File: src/rtl/iterative_restoring_divider_64_32.sv
// Sequential unsigned restoring divider: 2W-bit dividend / W-bit divisor, one quotient bit per enabled cycle.
// Optional result self-check (port check_err) is built when DIV_SELFCHECK_EN is defined.
module iterative_restoring_divider_64_32 #(
  parameter int W = 32
) (
  input  logic           clk,
  input  logic           rst,
  input  logic           enable,
  input  logic           start,
  input  logic [2*W-1:0] dividend,
  input  logic [W-1:0]   divisor,
  output logic [W-1:0]   quotient,
  output logic [W-1:0]   remainder,
  output logic           busy,
  output logic           done,
  output logic           div_by_zero,
  output logic           overflow
`ifdef DIV_SELFCHECK_EN
  ,
  output logic           check_err
`endif
);

  localparam int CW = $clog2(W);

  typedef enum logic [1:0] {
    IDLE = 2'd0,
    ITER = 2'd1,
    DONE = 2'd2
  } state_e;

  state_e         state_q, state_d;
  // Partial remainder is always below D, so its top (W+1-th) bit is never stored.
  logic [W-1:0]   r_q, r_d;
  logic [W-1:0]   q_q, q_d;
  logic [W-1:0]   d_q, d_d;
  logic [CW-1:0]  cnt_q, cnt_d;
  logic [W-1:0]   quotient_q, quotient_d;
  logic [W-1:0]   remainder_q, remainder_d;
  logic           dbz_q, dbz_d;
  logic           ovf_q, ovf_d;

  logic [W:0]     t;
  logic           qbit;
  logic [W-1:0]   r_next;
  logic [W-1:0]   q_next;

`ifdef DIV_SELFCHECK_EN
  logic [2*W-1:0] dvd_q, dvd_d;
  logic           chk_q, chk_d;
  logic [2*W-1:0] recon;
`endif

  always_comb begin
    // NOTE: every variable gets a default first so no path leaves one unassigned (no latches).
    state_d     = state_q;
    r_d         = r_q;
    q_d         = q_q;
    d_d         = d_q;
    cnt_d       = cnt_q;
    quotient_d  = quotient_q;
    remainder_d = remainder_q;
    dbz_d       = dbz_q;
    ovf_d       = ovf_q;

    t      = {r_q, q_q[W-1]};
    qbit   = (t >= {1'b0, d_q});
    r_next = qbit ? W'(t - {1'b0, d_q}) : t[W-1:0];
    q_next = {q_q[W-2:0], qbit};

`ifdef DIV_SELFCHECK_EN
    dvd_d = dvd_q;
    chk_d = chk_q;
    recon = ({{W{1'b0}}, q_next} * {{W{1'b0}}, d_q}) + {{W{1'b0}}, r_next};
`endif

    if (enable) begin
      unique case (state_q)
        IDLE: begin
          if (start) begin
            d_d   = divisor;
            dbz_d = 1'b0;
            ovf_d = 1'b0;
`ifdef DIV_SELFCHECK_EN
            dvd_d = dividend;
            chk_d = 1'b0;
`endif
            if (divisor == '0) begin
              dbz_d       = 1'b1;
              quotient_d  = '1;
              remainder_d = dividend[W-1:0];
              state_d     = DONE;
            end else if (dividend[2*W-1:W] >= divisor) begin
              ovf_d       = 1'b1;
              quotient_d  = '1;
              remainder_d = '0;
              state_d     = DONE;
            end else begin
              r_d     = dividend[2*W-1:W];
              q_d     = dividend[W-1:0];
              cnt_d   = CW'(W - 1);
              state_d = ITER;
            end
          end
        end
        ITER: begin
          r_d = r_next;
          q_d = q_next;
          if (cnt_q == '0) begin
            quotient_d  = q_next;
            remainder_d = r_next;
            state_d     = DONE;
`ifdef DIV_SELFCHECK_EN
            chk_d = (recon != dvd_q);
`endif
          end else begin
            cnt_d = cnt_q - 1'b1;
          end
        end
        DONE:    state_d = IDLE;
        default: state_d = IDLE;
      endcase
    end
  end

  always_ff @(posedge clk or posedge rst) begin
    if (rst) begin
      state_q     <= IDLE;
      r_q         <= '0;
      q_q         <= '0;
      d_q         <= '0;
      cnt_q       <= '0;
      quotient_q  <= '0;
      remainder_q <= '0;
      dbz_q       <= 1'b0;
      ovf_q       <= 1'b0;
`ifdef DIV_SELFCHECK_EN
      dvd_q       <= '0;
      chk_q       <= 1'b0;
`endif
    end else begin
      // NOTE: non-blocking assignments so every register samples pre-edge values.
      state_q     <= state_d;
      r_q         <= r_d;
      q_q         <= q_d;
      d_q         <= d_d;
      cnt_q       <= cnt_d;
      quotient_q  <= quotient_d;
      remainder_q <= remainder_d;
      dbz_q       <= dbz_d;
      ovf_q       <= ovf_d;
`ifdef DIV_SELFCHECK_EN
      dvd_q       <= dvd_d;
      chk_q       <= chk_d;
`endif
    end
  end

  assign quotient    = quotient_q;
  assign remainder   = remainder_q;
  assign div_by_zero = dbz_q;
  assign overflow    = ovf_q;
  assign busy        = (state_q == ITER);
  assign done        = (state_q == DONE);
`ifdef DIV_SELFCHECK_EN
  assign check_err   = chk_q;
`endif

endmodule
File: config.mk
export PLATFORM = ihp-sg13g2
export DESIGN_NAME = iterative_restoring_divider_64_32
export DESIGN_NICKNAME = d
export VERILOG_FILES = /design/src/rtl/iterative_restoring_divider_64_32.sv
export SDC_FILE = /design/constraint.sdc
export NUM_CORES = 1
export LEC_CHECK = 0
export BUFFER_PORTS_ARGS = -buffer_cell sg13g2_buf_1
export CAP_MARGIN = 10
export CORE_MARGIN = 22
export CORE_UTILIZATION = 25
export DETAILED_ROUTE_END_ITERATION = 6
export PLACE_DENSITY_LB_ADDON = 0.3
export SLEW_MARGIN = 20
export SYNTH_ARGS = -nofsm -noshare
export SYNTH_HDL_FRONTEND = slang
export SYNTH_SLANG_ARGS = --single-unit
File: constraint.sdc
create_clock -name clk -period 6.95 [get_ports clk]
set_input_delay 1.0425 -clock clk [delete_from_list [all_inputs] [get_ports clk]]
set_output_delay 1.0425 -clock clk [all_outputs]
set_load 0.05 [all_outputs]
[Word-level counts from Yosys, hierarchy flattened]
Cells that the tools add are included.
Storage, ports and cells
  flip-flop bits (word level): 169
  logic and storage cells: 62
  bits of input ports: 100
  output and inout port bits: 68
Cells by class
  reductions and logical operators: 9
  mux-type cells: 32
  magnitude comparators: 2
  $add $sub $neg: 2
  equality and inequality tests: 8
Operator list (number)
  32-bit two-way mux: 15
  32-bit case mux with 2 select lines: 4
  33-bit by 32-bit greater-or-equal comparator with 1-bit output: 1
  32-bit greater-or-equal comparator: 1
  32-bit zero test: 1
  32-bit subtractor: 1
  5-bit two-way mux: 4
  5-bit case mux with 2 select lines: 1
  5-bit AND reduction: 2
  2-bit two-way mux: 4
  2-bit != test (second input constant): 4
  3-bit AND reduction: 2
  6-bit AND reduction: 1
  5-bit zero test: 1
  5-bit by 1-bit subtractor with 5-bit output (second input constant): 1
  2-bit case mux with 2 select lines: 1
  1-bit two-way mux: 3
  3-bit != test (second input constant): 1
  2-bit by 1-bit equality test with 1-bit output (second input constant): 1
  2-bit equality test (second input constant): 1
  2-bit zero test: 1
  2-bit by 1-bit != test with 1-bit output (second input constant): 1
  2-bit nonzero test: 1

[Logic depth before layout (Yosys ltp)]
  depth after elaboration: 5
  gate-level depth with buffers: 15

[Worst setup path after synthesis]
No wires, ideal clock.
  path type: input port to flip-flop
  start: input divisor[7]
  end: register quotient_q[10] (netlist: quotient[10])
  stages: 13
  path buffers: 4
  data required time: 6.822 ns
  data arrival time: 2.435 ns
  setup slack: 4.386 ns
  setup time: 0.128 ns
  cells stage by stage: inv_1 > a221oi_1 > nand2_1 > nor3_1 > o21ai_1 > a221oi_1 > nor2_1 > a221oi_1 > buf_1 > buf_2 > buf_2 > buf_2 > a22oi_1
On the way
  cells in the longest elaborated chain, start to end: 4
  elaborated cells between the ends (all ways): 7
  classes of those cells: 1 x order compare; 1 x eq/ne; 3 x mux; 2 x reduce/logical
Ends and longest elaborated chain
  from (decl): RTL line 11  | input logic [W-1:0] divisor,
  branches (longest 4 deep; another with 32-bit greater-or-equal comparator)
  to (signal assigned): RTL line 148  | quotient_q <= quotient_d;
  to (decl): RTL line 38  | logic [W-1:0] quotient_q, quotient_d;
Several ways; the timed one is not identified. The select of a mux whose other input is x is not followed.
A chain may end at the register's enable or synchronous reset.

[Worst setup path after layout]
  start: input divisor[7]
  end: register remainder_q[28] (netlist: remainder[28])
On the way
  cells in the longest elaborated chain, start to end: 4
  elaborated cells between the ends (all ways): 7
  classes of those cells: 1 x order compare; 1 x eq/ne; 3 x mux; 2 x reduce/logical
Ends and longest elaborated chain
  branches (longest 4 deep; another with 32-bit greater-or-equal comparator)
  to (signal assigned): RTL line 149  | remainder_q <= remainder_d;
  to (decl): RTL line 39  | logic [W-1:0] remainder_q, remainder_d;
Several ways; the timed one is not identified. The select of a mux whose other input is x is not followed.

==> results.md <==
* Share of layout cells above drive strength 1 at under 10%
* Via density at 6.455
* FILL cells at 5316
* GP Congestion at 0.5372
* Maximum VDD drop at ~5.2 mV
* Syn Nets at 1463
* Metal3 WL at 27240 µm
* Commonest non-fill, non-tap cell in the layout: buf_1
* Run status: finished, violations left
* P_int at 0.003496 W
* Metal4 routed WL at ~1300 µm
* Hold Path End: quotient[17]
* Via count at ~10000
* Mapped Avg Cell Area at about 14 µm²
* Length of routed wiring on Metal2 at around 29000 µm
* Clock sinks at 169
* Initial antenna violation count at 0
* FP Rows at 74
* Ys Warns at 1
* Post-DP HPWL at approximately 48000 µm
* Starting DRT DRC Count at 610
* Number of global-route vias before repair at around 10000
* CTS Buf Count at slightly below 50
* Reg2reg end: r_q[19]
* Start of the worst register-to-register path: d_q[0]
* Synth cell types at 37
* Register bit total from synthesis at 169
* Largest net degree at the start of global routing at 17
* Max Clk Rate at between 200 and 300 MHz
* Post-route ant nets at 0
* Final setup viols at 0
* RSZ-0062 raised after global routing: false
* Switch Pwr at 0.001915 W
* GRT Overall Usage at under 10%
* Final net count at approximately 1700
* Hold Startpoint: quotient[17]
* Minimum clock period at 3.412 ns
* CP arrival at ~3.6 ns
* Largest area contributor in the netlist: dfrbpq_1
* Drt total wl at 57200 µm
* Clock tree buffer depth at 3
* Synth top area share at about two fifths
* Fin crit share at 49.09%
* Worst slew pin tran at approximately 0.72 ns
* # IOs at 168
* Critical path type: in2reg
* Clock Latency Late Sink at 0.30 ns
* Hold buffer count at cts at 0
* Clock root buffer: buf_16
* Power per Cell Area at 237.5 nW/µm²
* Setup bufs post-CTS at 0
* Max transition margin at 71.42%
* DRC violations left at 0
* Clock skew at between 0.005 and 0.006 ns
* Max-fanout violation count at 1
* Syn Inst Count at about 1400
* Initial Util at 25.12%
* Req. time, crit path at 7.10 ns
* Tapcells at 0
* Core Box Area at ~79000 µm²
* # H-tree levels at 5
* Resized cells post-CTS at 0
* CP Capture Type: flop
* Clock transition at the registers of the reported paths at approximately 0.020 ns
* Register share of total power at 35.7%
* Wire per inst at about 36 µm
* Comb pwr share at ~38%
* R2r setup slk at ~3.8 ns
* Worst Setup Start Kind: input port
* Final core utilization at roughly 29%
* 1st-pass router iterations at 5
* Hold Path Class: reg2reg
* Register area share after synthesis at 41.96%
* Failing checks: max-fanout violations
* Final setup TNS at 0 ns
* Die Area at ~110000 µm²
* Leakage power at 3601 nW
* Mapped Area at about 20000 µm²
* Switching share of power at between 30% and 40%
* Max Slew Vio Count at 0
* Crit Path Max Fanout at 8
* Maxcap violations at 0
* Clock network power share at 26.6%
* WHS Path Cells at 2
* GRT overflow at 0
* Top post-synthesis cells by area: dfrbpq_1 42%, o21ai_1 9.0%, nand2_1 5.1%
* Global-route wire length before repair at ~83000 µm
* Die Y at 324.9 µm
* Final hold vios at 0
* Commonest cells after routing, fill and taps aside: 282 x buf_1, 196 x o21ai_1, 169 x dfrbpq_1
* TritonCTS clock tree: done
* IO buf count at approximately 170
* Ant. Diodes at 0
* Area Growth Syn to Fin at 15.54%
* R2R cell count at 14
* Die X at 324.9 µm
[power groups by stage]
| stage | logic, W | clock network, W | registers (W) |
|---|---|---|---|
| finish | 0.00204 | 0.00144 | 0.00193 |
| floorplan | 0.00168 | 0 | 0.00190 |
| detailed placement | 0.00204 | 0 | 0.00194 |
| global placement | 0.00202 | 0 | 0.00194 |
| CTS | 0.00205 | 0.00145 | 0.00193 |
| global route | 0.00228 | 0.00149 | 0.00196 |
[sequential cells by signal (all words and copies together), names as in the netlist]
name	flops
remainder	32
div_by_zero	1
state_q	2
r_q	32
quotient	32
cnt_q	5
q_q	32
d_q	32
overflow	1
[final cells by class]
type                       count  area, µm²  area share [%]
inverter                     131      713.1           3.128
sequential                   169       8279           36.32
clock inverter                 9      48.99          0.2149
clock buffer                  49       2223           9.749
multi-input combinational    953       9488           41.62
timing repair buffer         282       2047           8.977
[worst max-delay path by stage]
stage               startpoint             to  slack (ns)  cells past startpoint
floorplan                  rst       cnt_q[0]        2.83                      1
global placement    divisor[0]  remainder[28]        3.29                     15
detailed placement  divisor[0]  remainder[28]        3.23                     15
CTS                 divisor[0]  remainder[28]        3.56                     15
global route        divisor[7]  remainder[28]        3.30                     15
finish              divisor[7]  remainder[28]        3.54                     15
[synthesized netlist by cell type, drive strengths merged]
cell,n
nand3,38
nor2b,40
inv,131
nand3b,8
nor4,42
dfrbpq,169
nand2b,61
or3,5
or4,8
xor2,13
and3,9
or2,8
a221oi,21
o21ai,196
nand2,139
buf,110
nor2,72
nor3,29
a21o,18
mux2,22
and2,14
a21oi,71
xnor2,43
nand4,24
a22oi,67
and4,5
[kinds of logic after synthesis]
| group | Yosys count | synth area share [%] |
|---|---|---|
| compound gates | 373 | 18.75 |
| xor+xnor | 56 | 4.120 |
| mux | 22 | 2.023 |
| flops | 169 | 41.96 |
| simple gates | 502 | 23.18 |
| buf+inv | 241 | 9.960 |
[stage by stage]
step / cell area (µm²) / cells / power, W / setup slack [ns] / hold slack [ns]
global route: 22800 / 1593 / 0.005735 / 3.300 / 0.2932
CTS: 22800 / 1593 / 0.005430 / 3.558 / 0.2820
global placement: 20530 / 1535 / 0.003961 / 3.293 / 0.2755
detailed placement: 20530 / 1535 / 0.003982 / 3.228 / 0.2758
floorplan: 19730 / 1363 / 0.003586 / 2.826 / 0.2741
finish: 22800 / 1593 / 0.005414 / 3.538 / 0.2807
[worst max-delay path: stages]
cell and delay (ns):
buf_1 0.09, inv_1 0.07, a221oi_1 0.22, nand2_1 0.09
nor3_1 0.15, o21ai_1 0.11, a221oi_1 0.31, nor2_1 0.13
a221oi_1 0.37, buf_1 0.22, buf_1 0.19, buf_1 0.22
nor4_1 0.11, a21oi_1 0.10, nand4_1 0.15
[per-layer routing]
metal	track usage [%]	vias up	part of all wire, %
Metal5	0	-	0.044
Metal2	16.58	4767	50
Metal4	0.1087	4	2.3
Metal3	12.00	244	48
Metal1	-	5268	-
Power figures use the tool's default switching activity.
